$ cat src/rtl/axi4s_deframer_if.sv
// Bundles both streams of the deframer: the stuffed byte input (rx_byte_*)
// and the decoded payload output (rx_frame_*).
//
// Handshake rule for both streams: a beat transfers on a rising aclk edge
// where tvalid & tready are both high. Once tvalid is raised, tvalid and the
// payload signals hold steady until that transfer happens. tvalid never
// depends combinationally on tready.
//
// modport master: the deframer side (sinks rx_byte, sources rx_frame).
// modport slave : the environment side (sources rx_byte, sinks rx_frame).
interface axi4s_deframer_if;
  logic       rx_byte_tvalid;
  logic       rx_byte_tready;
  logic [7:0] rx_byte_tdata;
  logic       rx_frame_tvalid;
  logic       rx_frame_tready;
  logic [7:0] rx_frame_tdata;
  logic       rx_frame_tlast;
  logic       rx_frame_tuser;

  modport master (
    input  rx_byte_tvalid,
    output rx_byte_tready,
    input  rx_byte_tdata,
    output rx_frame_tvalid,
    input  rx_frame_tready,
    output rx_frame_tdata,
    output rx_frame_tlast,
    output rx_frame_tuser
  );

  modport slave (
    output rx_byte_tvalid,
    input  rx_byte_tready,
    output rx_byte_tdata,
    input  rx_frame_tvalid,
    output rx_frame_tready,
    input  rx_frame_tdata,
    input  rx_frame_tlast,
    input  rx_frame_tuser
  );
endinterface

$ cat src/rtl/axi4s_deframer.sv
// Byte-stuffed stream deframer. Hunts for START, un-escapes payload bytes,
// and emits each payload byte one event late through a hold register so
// tlast (and tuser for aborted/oversized frames) rides on the final byte.
module axi4s_deframer #(
  parameter int START_BYTE  = 125,
  parameter int STOP_BYTE   = 126,
  parameter int ESCAPE_BYTE = 127,
  parameter int MAX_LEN     = 1024
) (
  input  logic             aclk,
  input  logic             aresetn,
  axi4s_deframer_if.master bus,
  output logic [1:0]       dbg_state
);

  localparam int CW = $clog2(MAX_LEN + 1);
  localparam logic [CW-1:0] MAX_CNT = CW'(MAX_LEN);
  localparam logic [7:0] START_B  = 8'(START_BYTE);
  localparam logic [7:0] STOP_B   = 8'(STOP_BYTE);
  localparam logic [7:0] ESCAPE_B = 8'(ESCAPE_BYTE);

  typedef enum logic [1:0] {
    S_IDLE    = 2'd0,
    S_DATA    = 2'd1,
    S_ESCAPE  = 2'd2,
    S_DISCARD = 2'd3
  } state_t;

  state_t          state;
  state_t          state_nxt;
  logic            hold_valid;
  logic [7:0]      hold_data;
  logic [CW-1:0]   count;
  logic            out_valid;
  logic [7:0]      out_data;
  logic            out_last;
  logic            out_user;

  logic            byte_ready;
  logic            accept;
  logic [7:0]      in_byte;
  logic            is_start;
  logic            is_stop;
  logic            is_escape;
  logic            cnt_full;

  // Per-byte actions decoded from state and the accepted byte.
  logic            payload;
  logic            emit;
  logic            emit_last;
  logic            emit_user;
  logic            hold_load;
  logic            hold_clr;
  logic            cnt_clr;

  // The input stalls only while a loaded output beat is waiting downstream.
  assign byte_ready = ~out_valid | bus.rx_frame_tready;
  assign accept     = bus.rx_byte_tvalid & byte_ready;
  assign in_byte    = bus.rx_byte_tdata;
  assign is_start   = (in_byte == START_B);
  assign is_stop    = (in_byte == STOP_B);
  assign is_escape  = (in_byte == ESCAPE_B);
  assign cnt_full   = (count == MAX_CNT);

  assign bus.rx_byte_tready  = byte_ready;
  assign bus.rx_frame_tvalid = out_valid;
  assign bus.rx_frame_tdata  = out_data;
  assign bus.rx_frame_tlast  = out_last;
  assign bus.rx_frame_tuser  = out_user;
  assign dbg_state           = state;

  // State register.
  always_ff @(posedge aclk or negedge aresetn) begin
    if (!aresetn) state <= S_IDLE;
    else          state <= state_nxt;
  end

  // Next-state decode; only an accepted byte moves the FSM.
  always_comb begin
    state_nxt = state;
    if (accept) begin
      case (state)
        S_IDLE:    if (is_start) state_nxt = S_DATA;
        S_DATA: begin
          if (is_escape)     state_nxt = S_ESCAPE;
          else if (is_stop)  state_nxt = S_IDLE;
          else if (is_start) state_nxt = S_DATA;
          else if (cnt_full) state_nxt = S_DISCARD;
        end
        S_ESCAPE:  state_nxt = cnt_full ? S_DISCARD : S_DATA;
        S_DISCARD: begin
          if (is_stop)       state_nxt = S_IDLE;
          else if (is_start) state_nxt = S_DATA;
        end
        default:   state_nxt = S_IDLE;
      endcase
    end
  end

  // Action decode: what happens to the hold register, counter and output.
  always_comb begin
    payload   = 1'b0;
    emit      = 1'b0;
    emit_last = 1'b0;
    emit_user = 1'b0;
    hold_load = 1'b0;
    hold_clr  = 1'b0;
    cnt_clr   = 1'b0;
    if (accept) begin
      case (state)
        S_IDLE: begin
          if (is_start) begin
            hold_clr = 1'b1;
            cnt_clr  = 1'b1;
          end
        end
        S_DATA: begin
          if (is_escape) begin
            payload = 1'b0;
          end else if (is_stop) begin
            emit      = hold_valid;
            emit_last = 1'b1;
            hold_clr  = 1'b1;
          end else if (is_start) begin
            emit      = hold_valid;
            emit_last = 1'b1;
            emit_user = 1'b1;
            hold_clr  = 1'b1;
            cnt_clr   = 1'b1;
          end else begin
            payload = 1'b1;
          end
        end
        S_ESCAPE: payload = 1'b1;
        S_DISCARD: begin
          if (is_start) begin
            hold_clr = 1'b1;
            cnt_clr  = 1'b1;
          end
        end
        default: payload = 1'b0;
      endcase
    end
    // A payload byte beyond MAX_LEN closes the frame as truncated.
    if (payload) begin
      emit = hold_valid;
      if (cnt_full) begin
        emit_last = 1'b1;
        emit_user = 1'b1;
        hold_clr  = 1'b1;
      end else begin
        hold_load = 1'b1;
      end
    end
  end

  // Hold register, payload counter and registered output beat.
  always_ff @(posedge aclk or negedge aresetn) begin
    if (!aresetn) begin
      hold_valid <= 1'b0;
      hold_data  <= 8'd0;
      count      <= '0;
      out_valid  <= 1'b0;
      out_data   <= 8'd0;
      out_last   <= 1'b0;
      out_user   <= 1'b0;
    end else begin
      if (hold_clr) begin
        hold_valid <= 1'b0;
      end else if (hold_load) begin
        hold_valid <= 1'b1;
        hold_data  <= in_byte;
      end
      if (cnt_clr)        count <= '0;
      else if (hold_load) count <= count + CW'(1);
      if (emit) begin
        out_valid <= 1'b1;
        out_data  <= hold_data;
        out_last  <= emit_last;
        out_user  <= emit_user;
      end else if (bus.rx_frame_tready) begin
        out_valid <= 1'b0;
      end
    end
  end

endmodule
$ cat src/flat_wrapper.sv
// flat-port wrapper written by rule: the top's interface ports become plain ports
module axi4s_deframer_flat 
#(
  parameter int START_BYTE  = 125,
  parameter int STOP_BYTE   = 126,
  parameter int ESCAPE_BYTE = 127,
  parameter int MAX_LEN     = 1024
)
  (aclk, aresetn, dbg_state, bus_rx_byte_tvalid, bus_rx_byte_tready, bus_rx_byte_tdata, bus_rx_frame_tvalid, bus_rx_frame_tready, bus_rx_frame_tdata, bus_rx_frame_tlast, bus_rx_frame_tuser);
  axi4s_deframer_if bus_i ();
  input  logic aclk;
  input  logic aresetn;
  output logic [1:0] dbg_state;
  input wire logic [$bits(bus_i.rx_byte_tvalid)-1:0] bus_rx_byte_tvalid;
  output wire logic [$bits(bus_i.rx_byte_tready)-1:0] bus_rx_byte_tready;
  input wire logic [$bits(bus_i.rx_byte_tdata)-1:0] bus_rx_byte_tdata;
  output wire logic [$bits(bus_i.rx_frame_tvalid)-1:0] bus_rx_frame_tvalid;
  input wire logic [$bits(bus_i.rx_frame_tready)-1:0] bus_rx_frame_tready;
  output wire logic [$bits(bus_i.rx_frame_tdata)-1:0] bus_rx_frame_tdata;
  output wire logic [$bits(bus_i.rx_frame_tlast)-1:0] bus_rx_frame_tlast;
  output wire logic [$bits(bus_i.rx_frame_tuser)-1:0] bus_rx_frame_tuser;
  assign bus_i.rx_byte_tvalid = bus_rx_byte_tvalid;
  assign bus_rx_byte_tready = bus_i.rx_byte_tready;
  assign bus_i.rx_byte_tdata = bus_rx_byte_tdata;
  assign bus_rx_frame_tvalid = bus_i.rx_frame_tvalid;
  assign bus_i.rx_frame_tready = bus_rx_frame_tready;
  assign bus_rx_frame_tdata = bus_i.rx_frame_tdata;
  assign bus_rx_frame_tlast = bus_i.rx_frame_tlast;
  assign bus_rx_frame_tuser = bus_i.rx_frame_tuser;
  axi4s_deframer #(.START_BYTE(START_BYTE), .STOP_BYTE(STOP_BYTE), .ESCAPE_BYTE(ESCAPE_BYTE), .MAX_LEN(MAX_LEN)) u_core (.aclk(aclk), .aresetn(aresetn), .bus(bus_i), .dbg_state(dbg_state));
endmodule
$ cat config.mk
export PLATFORM = ihp-sg13g2
export DESIGN_NAME = axi4s_deframer_flat
export DESIGN_NICKNAME = d
export VERILOG_FILES = /design/src/rtl/axi4s_deframer_if.sv /design/src/rtl/axi4s_deframer.sv /design/src/flat_wrapper.sv
export SDC_FILE = /design/constraint.sdc
export NUM_CORES = 1
export LEC_CHECK = 0
export BUFFER_PORTS_ARGS = -buffer_cell sg13g2_buf_4
export CAP_MARGIN = 30
export CORE_MARGIN = 20
export CORE_UTILIZATION = 50
export DETAILED_ROUTE_END_ITERATION = 8
export PLACE_DENSITY = 0.82
export SYNTH_ARGS = -nofsm -noshare
export SYNTH_HDL_FRONTEND = slang
export SYNTH_SLANG_ARGS = --single-unit
$ cat constraint.sdc
create_clock -name aclk -period 1.23 [get_ports aclk]
set_input_delay 0.0615 -clock aclk [delete_from_list [all_inputs] [get_ports aclk]]
set_output_delay 0.0615 -clock aclk [all_outputs]
set_load 0.005 [all_outputs]
### Word-level counts from Yosys, hierarchy flattened

Cells that the tools add are included.

| cells by class | value |
|---|---|
| add/subtract/negate cells | 1 |
| equal/unequal tests | 8 |
| mux-type cells | 46 |
| bitwise operators | 4 |
| reductions and logical operators | 7 |

Operator list:

| cell | number |
|---|---|
| $mux 1 | 33 |
| $eq 8x7->1 const B | 3 |
| $mux 11 | 2 |
| $mux 2 | 7 |
| $add 11x1->11 const B | 1 |
| $eq 11x11->1 const B | 1 |
| $pmux 2 s4 | 1 |
| $pmux 1 s2 | 3 |
| $reduce_bool 2->1 | 3 |
| $ne 5x1->1 const B | 1 |
| $eq 2x2->1 const B | 2 |
| $reduce_and 2->1 | 2 |
| $eq 2x1->1 const B | 1 |
| $logic_not 2->1 | 1 |
| $not 1->1 | 2 |
| $reduce_or 2->1 | 1 |
| $and 1x1->1 | 1 |
| $or 1x1->1 | 1 |

| word-level totals | value |
|---|---|
| flip-flop bits (word level) | 33 |
| output and inout port bits | 14 |
| word-level logic and storage cells | 74 |

### Depth between registers and ports, before layout

| depth | value |
|---|---|
| depth after elaboration | 10 |
| gate-level depth with buffers | 7 |
| mapped depth without buffers | 6 |

### Worst setup path after synthesis

No wires, ideal clock.

| timing | value |
|---|---|
| path type | register to register |
| start point | register u_core.state[0], in the netlist u_core.dbg_state[0] |
| end point | register u_core.count[10] |
| setup time | 0.122 ns |
| data arrival time | 1.056 ns |
| path slack | 0.051 ns |
| cell stages (with the launch flop) | 8 |
| buffers on the path | 1 |
| period minus slack after synthesis | 1.179 ns |
| cells stage by stage | dfrbpq_1 -> nor2b_2 -> nand3_1 -> o21ai_1 -> buf_8 -> nand4_1 -> xor2_1 -> nor2_1 |

| between the ends | value |
|---|---|
| longest elaborated chain between the ends | 5 |

RTL lines:

| what | RTL line | RTL |
|---|---|---|
| from (decl) | axi4s_deframer.sv:29 | `state_t state;` |
| from (signal assigned) | axi4s_deframer.sv:75 | `else state <= state_nxt;` |
| $eq 2x2->1 (tied with other cells) | axi4s_deframer.sv:110 | `case (state)` |
| $reduce_or 2->1 (no line) / $pmux 1 s2 (equally long branches) | -- |  |
| $pmux 1 s2 / $mux 1 (equally long branches) | axi4s_deframer.sv:110, axi4s_deframer.sv:109 |  |
| $mux 1, on equally long branches | axi4s_deframer.sv:109, axi4s_deframer.sv:145 |  |
| $mux 11 / $reduce_bool 2->1 (equally long branches) | -- |  |
| to (signal assigned) | axi4s_deframer.sv:175 | `else if (hold_load) count <= count + CW'(1);` |
| to (decl) | axi4s_deframer.sv:33 | `logic [CW-1:0] count;` |

Several ways; a longest one is shown, not always the timed one.
A chain may end at the register's enable or synchronous reset.

### Worst setup path in the final report

Ends and elaborated chain as after synthesis.

==> run metrics <==
WL/cell=23.6 µm; Clock transition at path regs=0.04 ns; largest net degree at the start of global routing=9; drt initial violations=46; Max Clock Skew=0.00635 ns; H-tree depth=3; IO Port Bufs=25; GRT Total Usage=5.21%; Switching Power=0.000817 W; # IOs=26; hold slack=0.0417 ns; Well Taps=0; Antenna Nets Post-Route=0; DRC viols=0; RR Endpoint=u_core.count[10]; r2r startpoint=u_core.dbg_state[0]; ant diodes=0; R2R cell count=7; CP Max Fanout=4; Worst-Margin Slew=0.252 ns; PD cells=1070 mW/mm²; most frequent cells in the layout=36 x buf_4, 30 x dfrbpq_1, 18 x nor2_1; placed cell count=186; fin. max-slew vios=0; Vias=1252; leak pwr=143 nW; CP endpoint kind=flop; Worst Hold Depth=2; Max VDD drop=4600 µV; P&R area growth vs syn=23.6%; slew margin rel.=90.0%; setup TNS=0 ns; post-synthesis average cell area=19.3 µm²; CTS root buffer=buf_4; most common cell after layout, fill and taps aside=buf_4; clock share of power=14.4%; RSZ-0062 raised after global routing=yes; flop-to-flop setup slack=0.05 ns; min Tclk post-route=1.18 ns; Detail Placement HPWL=3650 µm; vias in the first global route=1198; Final nets=214; Clock Latency Late Sink=0.22 ns; Syn Inst Count=149; Initial Utilization=53.1%; die footprint=0.0134 mm²; Pwr Total=0.00378 W; Crit Path Category=flop to flop; non-filler cells, final=207; CTS Sinks=33; chip width=116 µm; worst min path class=primary input to flop; Hold EP=u_core.hold_data[7]; Filler cells=251; Fmax achieved=0.844 GHz; #FFs+latches synth=33; Synth Net Count=161; first-pass GRT wire length=7710 µm; synthesized area=0.00287 mm²; final instance area=0.00355 mm²; Startpoint Class=flop; TritonRoute pass-1 iters=4; Pint=0.00297 W; sequential share of power=59.3%; GPL Wtd Cong=0.515; count of cell types in the netlist=25; maxcap violations=0; layout cell share with drive strength beyond 1=22.2%; num rows=19; pins over their fanout limit=0; core area=0.00541 mm²; Crit path required time=1.32 ns; outcome=finished, final reports clean; vias per std cell=6.05; final worst path period share=96.3%; drt total wl=4880 µm; sequential share of the synthesized area=56.3%; total CTS buffers=9; initial antenna violation count=0; CTS tree=done; hold_sp=bus_rx_byte_tdata[7]; # setup viols final=0; yosys warns=1; WP data arrival=1.27 ns; Sw Ratio=21.6%; gr ovfl total=0; Die H=116 µm; Comb power frac=26.3%; total placed instance area=0.00331 mm²; Max Buffers Root-to-Sink=2; Fin. Hold Viols=0
==> cell usage after synthesis (all sizes together) <==
| master | count | area [µm²] |
|---|---|---|
| a21oi | 6 | 54.4 |
| and2 | 8 | 72.6 |
| and3 | 3 | 38.1 |
| and4 | 1 | 14.5 |
| buf | 4 | 54.4 |
| dfrbpq | 33 | 1620 |
| inv | 4 | 21.8 |
| mux2 | 16 | 290 |
| nand2 | 12 | 87.1 |
| nand2b | 4 | 41.7 |
| nand3 | 5 | 45.4 |
| nand3b | 1 | 12.7 |
| nand4 | 4 | 43.5 |
| nor2 | 18 | 131 |
| nor2b | 3 | 30.8 |
| nor3 | 5 | 45.4 |
| nor4 | 2 | 21.8 |
| o21ai | 7 | 63.5 |
| or3 | 1 | 12.7 |
| xor2 | 12 | 174 |
==> cells by family (layout without fill, tap and decap cells) <==
logic type	count (synthesis)	after routing	synth area share [%]
AOI/OAI and AO/OA	13	13	4.11
DFF	33	33	56.3
xor gates and xnor gates	12	12	6.06
and+or+nand+nor	67	67	20.8
buffers and inverters	8	66	2.65
muxes	16	16	10.1
==> critical path: stages (launching register included) <==
cell	delay (ns)
dfrbpq_2	0.20
nor2b_2	0.11
nand3_1	0.08
o21ai_1	0.18
buf_2	0.13
nand4_1	0.14
xor2_1	0.13
nor2_1	0.08
==> power groups by stage <==
stage,registers (W),logic (W),clock network [W]
detailed placement,0.00226,0.000932,0
finish,0.00224,0.000995,0.000543
CTS,0.00224,0.000952,0.000558
global placement,0.00224,0.000917,0
floorplan,0.00222,0.000544,0
global route,0.00229,0.00109,0.000600
==> per-stage QoR <==
stage / utilization (%) / setup WS, ns
2_1_floorplan: - / 0.0513
3_5_place_dp: 61.2 / 0.0167
6_report: 65.6 / 0.0457
4_1_cts: 64.3 / 0.0128
3_3_place_gp: 61.2 / 0.0816
5_1_grt: 65.6 / -0.0710
==> timing repair <==
action	4_1_cts	5_1_grt
setup buffers	0	5
setup endpoints to repair	0	14
resized for setup	0	8
hold buffers	0	0
==> how the worst max path moves through the flow <==
| stage | slack [ns] | endpoint | cells after the start | from |
|---|---|---|---|---|
| 2_1_floorplan | 0.05 | u_core.count[10] | 7 | u_core.dbg_state[0] |
| 3_3_place_gp | 0.08 | u_core.hold_data[2] | 7 | bus_rx_byte_tdata[7] |
| 3_5_place_dp | 0.02 | u_core.count[3] | 7 | u_core.dbg_state[1] |
| 4_1_cts | 0.01 | u_core.count[3] | 7 | u_core.dbg_state[1] |
| 5_1_grt | -0.07 | u_core.count[10] | 7 | u_core.dbg_state[0] |
| 6_report | 0.05 | u_core.count[10] | 7 | u_core.dbg_state[0] |
==> final cells by class <==
class | count | area, µm² | area share (%)
flip-flops and latches | 33 | 1620 | 45.7
multi-input cells | 108 | 1190 | 33.5
repair buffers | 46 | 550 | 15.5
clock buffers | 9 | 131 | 3.68
clock inverters | 7 | 38.1 | 1.07
inverters | 4 | 21.8 | 0.613
==> sequential cells by signal, indices dropped and copies added, names as in the netlist <==
name,count
u_core.bus.rx_frame_tdata,8
u_core.hold_data,8
u_core.bus.rx_frame_tuser,1
u_core.dbg_state,2
u_core.bus.rx_frame_tlast,1
u_core.bus.rx_frame_tvalid,1
u_core.hold_valid,1
u_core.count,11
==> routing by layer <==
metal	share of wire (%)	up-vias	wire length (µm)	GRT usage (%)
Metal3	43	26	2100	8.03
Metal5	0	-	0	0
Metal1	-	651	-	-
Metal4	2.3	0	110	0
Metal2	55	575	2670	13.5
Power figures use the tool's default switching activity.
